## config.mk

```make
export PLATFORM = ihp-sg13g2
export DESIGN_NAME = mem_loader
export DESIGN_NICKNAME = d
export VERILOG_FILES = /design/src/rtl/mem_pkg.sv /design/src/rtl/mem_checksum.sv /design/src/rtl/mem_loader.sv
export SDC_FILE = /design/constraint.sdc
export NUM_CORES = 1
export LEC_CHECK = 0
export ABC_AREA = 0
export BUFFER_PORTS_ARGS = -buffer_cell sg13g2_buf_2
export CAP_MARGIN = 20
export CORE_MARGIN = 20
export CORE_UTILIZATION = 35
export DETAILED_ROUTE_END_ITERATION = 8
export HOLD_SLACK_MARGIN = 0.03
export PLACE_DENSITY = 0.5
export SLEW_MARGIN = 15
export SYNTH_ARGS = -nofsm -noshare
export SYNTH_HDL_FRONTEND = slang
export SYNTH_HIERARCHICAL = 1
export SYNTH_SLANG_ARGS = --single-unit
```

## constraint.sdc

```tcl
create_clock -name clk -period 4.5 [get_ports clk]
set_input_delay 0.9 -clock clk [delete_from_list [all_inputs] [get_ports clk]]
set_output_delay 0.9 -clock clk [all_outputs]
set_load 0.02 [all_outputs]
```

## src/rtl/mem_pkg.sv

```systemverilog
`default_nettype none
// ============================================================================
//  Module      : mem_pkg
//  Description : Shared state encoding and checksum width for the loader.
//  Revision    : 1.0 - initial release
// ============================================================================
package mem_pkg;

  localparam int CSUM_WIDTH = 16;

  localparam int STATE_W = 3;
  localparam logic [STATE_W-1:0] c_st_idle   = 3'd0;
  localparam logic [STATE_W-1:0] c_st_write  = 3'd1;
  localparam logic [STATE_W-1:0] c_st_verify = 3'd2;
  localparam logic [STATE_W-1:0] c_st_drain  = 3'd3;
  localparam logic [STATE_W-1:0] c_st_done   = 3'd4;

endpackage
`default_nettype wire

```

## src/rtl/mem_checksum.sv

```systemverilog
`default_nettype none
// ============================================================================
//  Module      : mem_checksum
//  Description : Clearable, enable-gated modular (wrap-around) adder.
//  Revision    : 1.0 - initial release
// ============================================================================
module mem_checksum
  import mem_pkg::*;
#(
  parameter int WIDTH = CSUM_WIDTH
) (
  input  logic             clk,
  input  logic             rst_n,
  input  logic             clr,
  input  logic             en,
  input  logic [WIDTH-1:0] din,
  output logic [WIDTH-1:0] sum
);

  logic [WIDTH-1:0] r_sum;

  // Clear wins over enable so a new job never inherits a stale word.
  always_ff @(posedge clk) begin
    if (!rst_n) begin
      r_sum <= '0;
    end else if (clr) begin
      r_sum <= '0;
    end else if (en) begin
      r_sum <= r_sum + din;
    end
  end

  assign sum = r_sum;

endmodule
`default_nettype wire

```

## src/rtl/mem_loader.sv

```systemverilog
`default_nettype none
// ============================================================================
//  Module      : mem_loader
//  Description : Stream-to-RAM loader with optional checksum readback pass.
//  Revision    : 1.0 - initial release
// ============================================================================
module mem_loader
  import mem_pkg::*;
#(
  parameter int ADDR_WIDTH = 6,
  parameter int DATA_WIDTH = 16
) (
  input  logic                  clk,
  input  logic                  rst_n,
  input  logic                  start,
  input  logic [ADDR_WIDTH-1:0] base_addr,
  input  logic [ADDR_WIDTH:0]   length,
  input  logic                  verify_en,
  input  logic [DATA_WIDTH-1:0] in_data,
  input  logic                  in_valid,
  output logic                  in_ready,
  output logic                  mem_we,
  output logic [ADDR_WIDTH-1:0] mem_addr,
  output logic [DATA_WIDTH-1:0] mem_data,
  input  logic [DATA_WIDTH-1:0] mem_out,
  output logic                  busy,
  output logic                  done,
  output logic                  error,
  output logic [ADDR_WIDTH:0]   words_written
);

  localparam int CW = ADDR_WIDTH + 1;
  localparam logic [CW-1:0] c_full_len = {1'b1, {ADDR_WIDTH{1'b0}}};
  localparam logic [CW-1:0] c_one      = CW'(1);

  logic [STATE_W-1:0]    r_state;
  logic [ADDR_WIDTH-1:0] r_base;
  logic [CW-1:0]         r_len;
  logic                  r_verify;
  logic [CW-1:0]         r_idx;
  logic [CW-1:0]         r_ww;
  logic                  r_err;
  logic                  r_rd_vld;

  logic [CW-1:0]         w_len_clamped;
  logic                  w_start_acc;
  logic                  w_xfer;
  logic                  w_last;
  logic [ADDR_WIDTH-1:0] w_addr;
  logic [DATA_WIDTH-1:0] w_wr_sum;
  logic [DATA_WIDTH-1:0] w_rd_sum;
  logic [DATA_WIDTH-1:0] w_rd_final;

  assign w_len_clamped = (length > c_full_len) ? c_full_len : length;
  assign w_start_acc   = (r_state == c_st_idle) && start;
  assign w_xfer        = (r_state == c_st_write) && in_valid;
  assign w_last        = (r_idx == (r_len - c_one));
  // Address arithmetic is ADDR_WIDTH wide, so the wrap at the top is free.
  assign w_addr        = r_base + r_idx[ADDR_WIDTH-1:0];
  // The last read word arrives during DRAIN and is folded in here directly.
  assign w_rd_final    = w_rd_sum + mem_out;

  always_comb begin
    in_ready = 1'b0;
    mem_we   = 1'b0;
    mem_addr = '0;
    mem_data = '0;
    case (r_state)
      c_st_write: begin
        in_ready = 1'b1;
        mem_we   = in_valid;
        mem_addr = w_addr;
        mem_data = in_data;
      end
      c_st_verify: begin
        mem_addr = w_addr;
      end
      default: ;
    endcase
  end

  assign busy          = (r_state != c_st_idle);
  assign done          = (r_state == c_st_done);
  assign error         = r_err;
  assign words_written = r_ww;

  always_ff @(posedge clk) begin
    if (!rst_n) begin
      r_state  <= c_st_idle;
      r_base   <= '0;
      r_len    <= '0;
      r_verify <= 1'b0;
      r_idx    <= '0;
      r_ww     <= '0;
      r_err    <= 1'b0;
    end else begin
      case (r_state)
        c_st_idle: begin
          if (start) begin
            r_base   <= base_addr;
            r_len    <= w_len_clamped;
            r_verify <= verify_en;
            r_idx    <= '0;
            r_ww     <= '0;
            r_err    <= 1'b0;
            r_state  <= (w_len_clamped == '0) ? c_st_done : c_st_write;
          end
        end
        c_st_write: begin
          if (w_xfer) begin
            r_ww <= r_ww + c_one;
            if (w_last) begin
              r_idx   <= '0;
              r_state <= r_verify ? c_st_verify : c_st_done;
            end else begin
              r_idx <= r_idx + c_one;
            end
          end
        end
        c_st_verify: begin
          if (w_last) begin
            r_idx   <= '0;
            r_state <= c_st_drain;
          end else begin
            r_idx <= r_idx + c_one;
          end
        end
        c_st_drain: begin
          r_err   <= (w_rd_final != w_wr_sum);
          r_state <= c_st_done;
        end
        c_st_done: begin
          r_state <= c_st_idle;
        end
        default: begin
          r_state <= c_st_idle;
        end
      endcase
    end
  end

  // Marks cycles whose mem_out belongs to an address issued in VERIFY.
  always_ff @(posedge clk) begin
    if (!rst_n) begin
      r_rd_vld <= 1'b0;
    end else begin
      r_rd_vld <= (r_state == c_st_verify);
    end
  end

  mem_checksum #(
    .WIDTH (DATA_WIDTH)
  ) u_wr_csum (
    .clk   (clk),
    .rst_n (rst_n),
    .clr   (w_start_acc),
    .en    (w_xfer),
    .din   (in_data),
    .sum   (w_wr_sum)
  );

  mem_checksum #(
    .WIDTH (DATA_WIDTH)
  ) u_rd_csum (
    .clk   (clk),
    .rst_n (rst_n),
    .clr   (w_start_acc),
    .en    (r_rd_vld),
    .din   (mem_out),
    .sum   (w_rd_sum)
  );

endmodule
`default_nettype wire

```

==> results of run 1 <==
sequential cells by signal (all words and copies together), names as in the netlist:
signal,cells
words_written,7
error,1
u_wr_csum/sum,16
u_rd_csum/sum,16
r_rd_vld,1
r_verify,1
r_base,6
r_len,7
r_idx,7
r_state,3
routing by layer:
metal / up-vias / GRT usage, % / wire length (µm)
Metal1: 3005 / - / -
Metal2: 2319 / 14.5 / 10900
Metal3: 28 / 11.6 / 10300
Metal4: 0 / 0 / 126
Metal5: - / 0 / 0
critical path: stages, from the launching register on:
cell,delay (ps)
dfrbpq_1,250
nand2_1,120
o21ai_1,180
a21oi_1,100
nor2_1,130
a21oi_1,90
nor2_1,110
o21ai_1,70
o21ai_1,60
xnor2_1,120
nor2_1,50
buf_2,110
cells by family (layout without fill, tap and decap cells):
kind of cell | count (synthesis) | count (layout) | synth area share [%]
other cells | 3 | 65 | 0.211
flops | 65 | 65 | 30.8
simple gates | 379 | 379 | 31.3
xor+xnor | 103 | 103 | 14.5
mux | 17 | 17 | 2.98
buf+inv | 69 | 188 | 4.83
compound gates | 157 | 157 | 15.5
Yosys cell counts (all sizes together):
master,count
nor2b,7
and3,11
and2,38
nand2b,18
or3,2
and4,2
tiehi,3
nand2,82
dfrbpq,65
nand3b,5
o21ai,48
xor2,49
nor2,115
mux2,17
or4,1
inv,39
xnor2,54
nor3,27
nand4,9
a22oi,20
a221oi,11
or2,19
nand3,37
a21o,17
nor4,6
buf,30
a21oi,61
final cells by class:
class	instances	area share, %
multi-input cells	656	53.8
flip-flops and latches	65	25.8
repair buffers	117	8.11
clock buffers	17	6.08
clock inverters	15	0.662
inverters	39	1.72
tie cells	65	3.82
metrics by stage:
| stage | std cells | cell area, µm² | setup WS (ps) | power [µW] |
|---|---|---|---|---|
| final | 974 | 12300 | 1890 | 2080 |
| after global routing | 974 | 12300 | 1690 | 2180 |
| after CTS | 974 | 12300 | 1850 | 2100 |
| after detailed placement | 942 | 11500 | 1800 | 1320 |
| after global placement | 942 | 11500 | 1850 | 1310 |
| after floorplan | 855 | 10800 | 2190 | 1170 |
worst max path at each step:
stage / endpoint / cells past startpoint
2_1_floorplan: error$_SDFFE_PN0P_ / 12
3_3_place_gp: u_rd_csum/sum[15]$_SDFFE_PP0P_ / 11
3_5_place_dp: error$_SDFFE_PN0P_ / 12
4_1_cts: mem_addr[5] / 11
5_1_grt: mem_addr[5] / 11
6_report: mem_addr[5] / 11
power by group:
part	internal [µW]	switching [µW]	total (µW)
Clock	542	233	775
Combinational	174	255	429
Sequential	838	36.7	874
==> out/summary.txt, run 1 <==
Outcome = finished, violations left
Failing checks = fanout limit
Worst setup EP type = output port
Worst setup SP type = register
Wire length per cell = 21.9 µm
Worst Path Arrival = 1710 ps
Initial antenna violation count = 0
Register-to-register setup slack = 2520 ps
CTS Hold Buffers Added = 0
Flops & latches, synth = 65
Yosys warns = 5
Max Freq = 384 MHz
Leakage power = 1.04 µW
Via-per-instance ratio = 5.49
RSZ-0062 raised after global routing = false
Mapped Cells = 793
Top area cells in the synthesized netlist = dfrbpq_1 31%, nor2_1 8.1%, xnor2_1 7.6%
Slew Viols, Final = 0
Peak supply drop = 3.83 mV
Synth top area share = 30.8%
Fill count = 1880
Depth of the most critical reg-to-reg path = 11
P&R area growth vs syn = 19.3%
N_taps = 0
Maximum buffer depth of the clock tree = 2
Root Driver = buf_8
Reg2reg start = u_rd_csum/sum[6]$_SDFFE_PP0P_
Worst slew margin = 85.7%
Sequential share of the synthesized area = 30.8%
Multi-input gate area = 6640 µm²
CTS resizes = 0
Final period utilization = 57.9%
Gr usage total = 6.46%
Final ANT Viol Nets = 0
Fin util = 43.3%
Worst Skew = 14.9 ps
Vias in the first global route = 5574
Register area = 3180 µm²
Post-detail-place hpwl = 17200 µm
Yosys top cell by area = dfrbpq_1
Wire length of the first global-routing pass = 33900 µm
DRT Pass-1 Iters = 4
N_diodes = 0
Worst Hold Slack = 306 ps
R2r endpoint = error$_SDFFE_PN0P_
Largest fanout on the critical path = 6
Worst Hold Class = register to register
CTS tree = done
Initial Util = 36.3%
# port buffers = 83
Pwr Density = 168 nW/µm²
Most frequent cells in the layout = 115 x nor2_1, 83 x buf_2, 82 x nand2_1
Syn Std Cell Area = 10300 µm²
Max-cap violation count = 0
GP Congestion = 0.526
CTS sink cnt = 65
Largest net degree at the start of global routing = 17
Hold Path Sink = r_len[6]$_SDFFE_PN0P_
WS Path Type = register to output port
Detailed Route WL = 21300 µm
Hold Path Cell Cnt = 2
Vias = 5352
Clk Latency, worst-skew pair = 300 ps
Hold path start = r_len[6]$_SDFFE_PN0P_
Share of cells above drive strength 1 = 11.2%
Crit path time final = 2610 ps
Distinct cells, synth = 34
# nets final = 1011
Final hold viol count = 0
Post-Route Setup TNS = 0 ps
Number of remaining DRC errors = 0
Die Height = 212 µm
Core Area = 28500 µm²
Grt ovf = 0
Die area = 44900 µm²
Commonest non-fill, non-tap cell in the layout = nor2_1
Pins over their fanout limit = 1
Die width = 212 µm
Ports = 84
Row count = 44
Syn avg cell area = 13.0 µm²
Num CTS Buffers = 17
Post-CTS setup buffer count = 0
Final setup fails = 0
Crit. Startpoint = r_idx[0]$_SDFFE_PN0P_
Slew @ Worst Pin = 359 ps
Worst EP required = 3600 ps
H-tree levels = 4
1st-iter DRT viols = 207
Clk slew on worst S/H paths = 30 ps
(Power assumes the default switching activity.)
==> inputs of run 2 (changes only) <==
- ABC_AREA: 0 -> 1
- PLACE_DENSITY: 0.5 -> 0.52
- clock period: 4.5 -> 2.1 ns (I/O delays scaled with it)
==> out/summary.txt, run 2 <==
# nets final = 966
Worst slew margin = 86.5%
Depth of the most critical reg-to-reg path = 18
Wire length of the first global-routing pass = 29100 µm
Final hold viol count = 0
Most used DFF post-synth = dfrbpq_1
Crit. Startpoint = r_idx[1]$_SDFFE_PN0P_
H-tree levels = 4
Reg2reg start = r_state[1]$_SDFFE_PN0P_
Number of remaining DRC errors = 0
Most frequent cells after synthesis = 125 x nand2_1, 83 x inv_1, 65 x dfrbpq_1
Hold Path Sink = r_base[2]$_SDFFE_PN0P_
P&R area growth vs syn = 22.6%
Pwr Density = 458 nW/µm²
Num CTS Buffers = 17
Switching part of the total = 29.7%
Mapped Cells = 744
Syn avg cell area = 12.5 µm²
Synth top area share = 34.3%
WS Path Type = register to output port
R2r endpoint = error$_SDFFE_PN0P_
Max-cap violation count = 0
# port buffers = 83
Worst Hold Class = primary input to register
N_diodes = 0
Yosys warns = 5
CTS sink cnt = 65
1st-iter DRT viols = 147
Root Driver = buf_8
Clk Latency, worst-skew pair = 300 ps
Register-to-register setup slack = 270 ps
Clock power share = 31.5%
Hold Path Cell Cnt = 3
Final ANT Viol Nets = 0
Share of cells above drive strength 1 = 18.4%
Row count = 42
Placed insts = 893
Top area cells in the synthesized netlist = dfrbpq_1 34%, nand2_1 9.8%, xnor2_1 6.7%
Grt ovf = 0
Vias in the first global route = 4828
Comb power frac = 28.7%
Failing checks = fanout limit
Pins over their fanout limit = 1
Wire length per cell = 19.7 µm
Gr usage total = 6.07%
Worst Skew = 2.64 ps
Vias = 4794
RSZ-0062 raised after global routing = false
Slew @ Worst Pin = 337 ps
Peak supply drop = 13.2 mV
Most frequent cells in the layout = 125 x nand2_1, 98 x inv_1, 87 x buf_2
Initial antenna violation count = 0
Post-detail-place hpwl = 15200 µm
Die width = 203 µm
CTS Hold Buffers Added = 0
Final period utilization = 91.7%
DRT Pass-1 Iters = 4
Worst Path Arrival = 1500 ps
CTS tree = done
Max Freq = 519 MHz
Initial Util = 36.0%
Syn Std Cell Area = 9290 µm²
Sequential power share = 39.8%
Post-Route Setup TNS = 0 ps
Worst EP required = 1680 ps
Most common cell in the synthesized netlist = nand2_1
Clk slew on worst S/H paths = 30 ps
Die Height = 203 µm
Sequential share of the synthesized area = 34.3%
Hold path start = base_addr[2]
Largest fanout on the critical path = 4
Maximum buffer depth of the clock tree = 2
Ports = 84
Distinct cells, synth = 31
Die area = 41200 µm²
N_taps = 0
Leakage power = 0.952 µW
Slew Viols, Final = 0
Core Area = 25800 µm²
Fill count = 1664
Worst setup SP type = register
Internal power consumption = 3670 µW
Crit path time final = 1920 ps
Outcome = finished, violations left
Final setup fails = 0
Worst setup EP type = output port
Yosys top cell by area = dfrbpq_1
Non-filler cells, final = 929
Commonest non-fill, non-tap cell in the layout = nand2_1
Detailed Route WL = 18300 µm
Largest net degree at the start of global routing = 17
Flops & latches, synth = 65
Via-per-instance ratio = 5.16
GP Congestion = 0.539
Net switching power = 1550 µW
-- run 2: area by class of cell --
cell class,instances,area (µm²),share of cell area [%]
Multi-Input combinational cell,574,5500,48.2
Sequential cell,65,3190,28.0
Timing Repair Buffer,110,956,8.39
Clock buffer,17,749,6.58
Tie cell,65,472,4.14
Inverter,83,452,3.96
Clock inverter,15,81.6,0.716
-- run 2: worst max path at each step --
stage                                                 to  slack, ps  cells after the start
after global placement                error$_SDFFE_PN0P_         70                     17
after CTS                                    mem_addr[5]         30                     14
after detailed placement              error$_SDFFE_PN0P_         20                     18
after global routing                         mem_addr[5]          9                     15
after floorplan           u_rd_csum/sum[14]$_SDFFE_PP0P_        360                     21
final                                        mem_addr[5]        180                     14
-- run 2: kinds of logic after synthesis --
kind of cell,after synthesis,synth area share [%]
flip-flops,65,34.3
other,3,0.234
buffers and inverters,102,6.42
XOR/XNOR,74,11.6
AO/OA/AOI/OAI,128,13.1
AND/OR/NAND/NOR,372,34.5
-- run 2: timing repair --
| action | CTS | global route |
|---|---|---|
| endpoints found under the setup margin | 0 | 3 |
| gates resized for setup | 0 | 5 |
| setup buffers | 0 | 4 |
-- run 2: metrics by stage --
| stage | setup WS [ps] | instance area, µm² | power [µW] | util [%] | hold slack (ps) |
|---|---|---|---|---|---|
| floorplan | 358 | 9740 | 3140 | - | 282 |
| global placement | 66.1 | 10500 | 3580 | 40.7 | 293 |
| detailed placement | 22.8 | 10500 | 3590 | 40.7 | 300 |
| CTS | 27.1 | 11400 | 5280 | 44.0 | 267 |
| global route | 9.21 | 11400 | 5540 | 44.1 | 278 |
| finish | 175 | 11400 | 5220 | 44.1 | 288 |
-- run 2: routing by layer --
layer | wire (µm) | global-route usage, % | vias to the layer above
Metal5 | 0 | 0 | -
Metal4 | 232 | 0.117 | 0
Metal3 | 8750 | 10.7 | 46
Metal2 | 9340 | 13.8 | 2037
Metal1 | - | - | 2711
-- run 2: power by group through the flow --
stage	combinational, µW	clock, µW	sequential, µW
floorplan	1090	0	2050
global placement	1480	0	2100
detailed placement	1500	0	2100
CTS	1500	1690	2080
global route	1690	1750	2100
finish	1500	1650	2080
-- run 2: critical path, cell delays in order (launching register included) --
cell and delay, ps:
dfrbpq_2 190, xor2_1 110, nand2_1 40, inv_1 40, a21oi_1 60, inv_1 50, nand2_1 30, inv_1 40
a21oi_1 90, nand2b_2 120, a21o_1 110, o21ai_1 60, xnor2_1 100, nor2_1 60, buf_2 110
==> inputs of run 3 (changes only) <==
- GPL_TIMING_DRIVEN: unset -> 0
- PLACE_DENSITY: 0.52 -> 0.53
- SYNTH_HIERARCHICAL: 1 -> unset
==> out/summary.txt, run 3 <==
P&R area growth vs syn = 30.8%
Die area = 37400 µm²
Post-detail-place hpwl = 14800 µm
1st-iter DRT viols = 185
Pwr Density = 468 nW/µm²
Worst Hold Class = primary input to register
Clk Latency, worst-skew pair = 290 ps
Core Area = 22600 µm²
Register area = 3200 µm²
Worst Skew = 2.39 ps
# port buffers = 83
Grt ovf = 0
Most frequent cells after synthesis = 131 x nand2_1, 87 x inv_1, 70 x nor2_1
Final setup fails = 1
Metal2 WL = 10100 µm
Overall power = 5040 µW
Worst setup EP type = register
Max Freq = 474 MHz
Multi-input gate area = 4530 µm²
H-tree levels = 4
# nets final = 926
Yosys warns = 1
Row count = 39
Number of remaining DRC errors = 0
Worst EP required = 2280 ps
Vias = 4564
N_taps = 0
Pins over their fanout limit = 1
Fin util = 47.7%
Root Driver = buf_8
Most used DFF post-synth = dfrbpq_1
Metal4 routed WL = 567 µm
RSZ-0062 raised after global routing = true
Final hold viol count = 0
Peak supply drop = 7.51 mV
Slew Viols, Final = 0
Distinct cells, synth = 26
Setup WS post-layout = -11.2 ps
Die width = 193 µm
CTS tree = done
CP dominant cell by count = nand2_2
Worst setup SP type = primary input
Detailed Route WL = 18500 µm
Worst Hold Slack = 289 ps
Slew @ Worst Pin = 292 ps
Via-per-instance ratio = 5.13
Top area cells in the synthesized netlist = dfrbpq_1 39%, nand2_1 12%, nor2_1 6.2%
Fill count = 1424
Syn Std Cell Area = 8220 µm²
WS Path Type = primary input to register
Synth top area share = 38.7%
Initial Util = 36.4%
Final ANT Viol Nets = 0
Leakage power = 0.784 µW
Vias in the first global route = 4517
Commonest non-fill, non-tap cell in the layout = nand2_1
Sequential share of the synthesized area = 38.7%
Ports = 84
Gr usage total = 6.61%
Most frequent cells in the layout = 122 x nand2_1, 101 x inv_1, 85 x buf_2
Largest net degree at the start of global routing = 17
N_diodes = 0
DRT Pass-1 Iters = 4
Wire length of the first global-routing pass = 27900 µm
Largest stage delay on the critical path = 170 ps
Worst-path cell chain = buf_2 -> nand2_2 -> o21ai_1 -> nand2_2 -> nand2_2 -> nand2_2 -> nand2_2 -> nand2_2 -> nand3_1 -> nand3_1 -> nand2_2 -> nand3_1 -> nand2_2 -> nand3_1 -> nand2_2 -> nand3_1 -> nand2_2 -> nand2_1 -> nand2_2 -> nand2_2 -> nand2_1 -> nand2_1 -> nor2_2 -> nor2b_1
Wire length per cell = 20.9 µm
Syn avg cell area = 12.4 µm²
Metal3 wire len = 7890 µm
Die Height = 193 µm
Post-Route Setup TNS = -11.2 ps
Failing checks = fanout limit, setup timing
Mapped Cells = 661
Clk slew on worst S/H paths = 30 ps
Yosys top cell by area = dfrbpq_1
CTS sink cnt = 65
Maximum buffer depth of the clock tree = 2
Flops & latches, synth = 65
Crit path time final = 2110 ps
Most common cell in the synthesized netlist = nand2_1
Final period utilization = 101%
Largest fanout on the critical path = 3
Worst slew margin = 88.4%
Worst Path Arrival = 2290 ps
Worst path slowest cell = o21ai_1
Outcome = finished, violations left
Initial antenna violation count = 0
Max-cap violation count = 0
GP Congestion = 0.535
Share of cells above drive strength 1 = 16.2%
Num CTS Buffers = 17
[run 3: cell types whose count changed in the layout (fill, tap and decap cells not counted), moves of 7 or more]
cell	change
buf_1	+41
nor2b_1	-8
xor2_1	-7
or2_1	-12
nand2_2	-27
nor2_1	+7
xnor2_1	-18
[run 3: cell type report]
cell class,count,area share [%]
buffer,17,1.15
clock buffer,17,6.97
clock inverter,15,0.759
inverter,87,4.42
multi-input combinational,490,42.1
sequential,65,29.7
tie,65,4.39
timing repair buffer,133,10.6
[run 3: cells by family after synthesis]
logic type	count (synthesis)	synth area share, %
AND/OR/NAND/NOR	321	31.5
AO/OA/AOI/OAI	120	13.7
flip-flops	65	38.7
buffers and inverters	105	7.35
XOR/XNOR	49	8.65
other	1	0.0882
[run 3: metrics by stage]
step	std cells	setup slack (ps)	instance area [µm²]
global placement	808	-553	9440
finish	889	-11.2	10800
global route	889	-209	10800
CTS	862	-27.0	10500
detailed placement	823	-594	9550
floorplan	725	7.15	8690
[run 3: worst paths after layout]
kind / to / cells past startpoint / slack (ps) / from
max: error$_SDFFE_PN0P_ / 24 / -10 / mem_out[0]
min: r_base[1]$_SDFFE_PN0P_ / 3 / 290 / base_addr[1]
max reg2reg: error$_SDFFE_PN0P_ / 23 / 10 / u_rd_csum.sum[0]$_SDFFE_PP0P_
min reg2reg: words_written[6]$_SDFFE_PN0P_ / 2 / 310 / words_written[6]$_SDFFE_PN0P_
[run 3: worst max-delay path: cells and delay by family]
| family | cells | cell delay (ps) |
|---|---|---|
| AO/OA/AOI/OAI | 1 | 170 |
| buffers and inverters | 1 | 70 |
| AND/OR/NAND/NOR | 22 | 1640 |
[run 3: what timing repair did]
| action | in CTS | in global routing |
|---|---|---|
| setup buffers | 7 | 28 |
| pin swaps | 8 | 26 |
| gates resized for setup | 13 | 18 |
| hold buffers | 0 | 0 |
| setup endpoints to repair | 4 | 9 |
[run 3: layer usage]
metal	global-route usage (%)	vias to the layer above	share of wire, %
Metal5	0	-	0
Metal4	0.0601	0	3.1
Metal3	10.4	100	43
Metal2	16.7	1916	54
Metal1	-	2548	-
[run 3: power breakdown]
group / switching, µW / internal (µW)
sequential: 109 / 1940
combinational: 832 / 517
clock: 474 / 1160
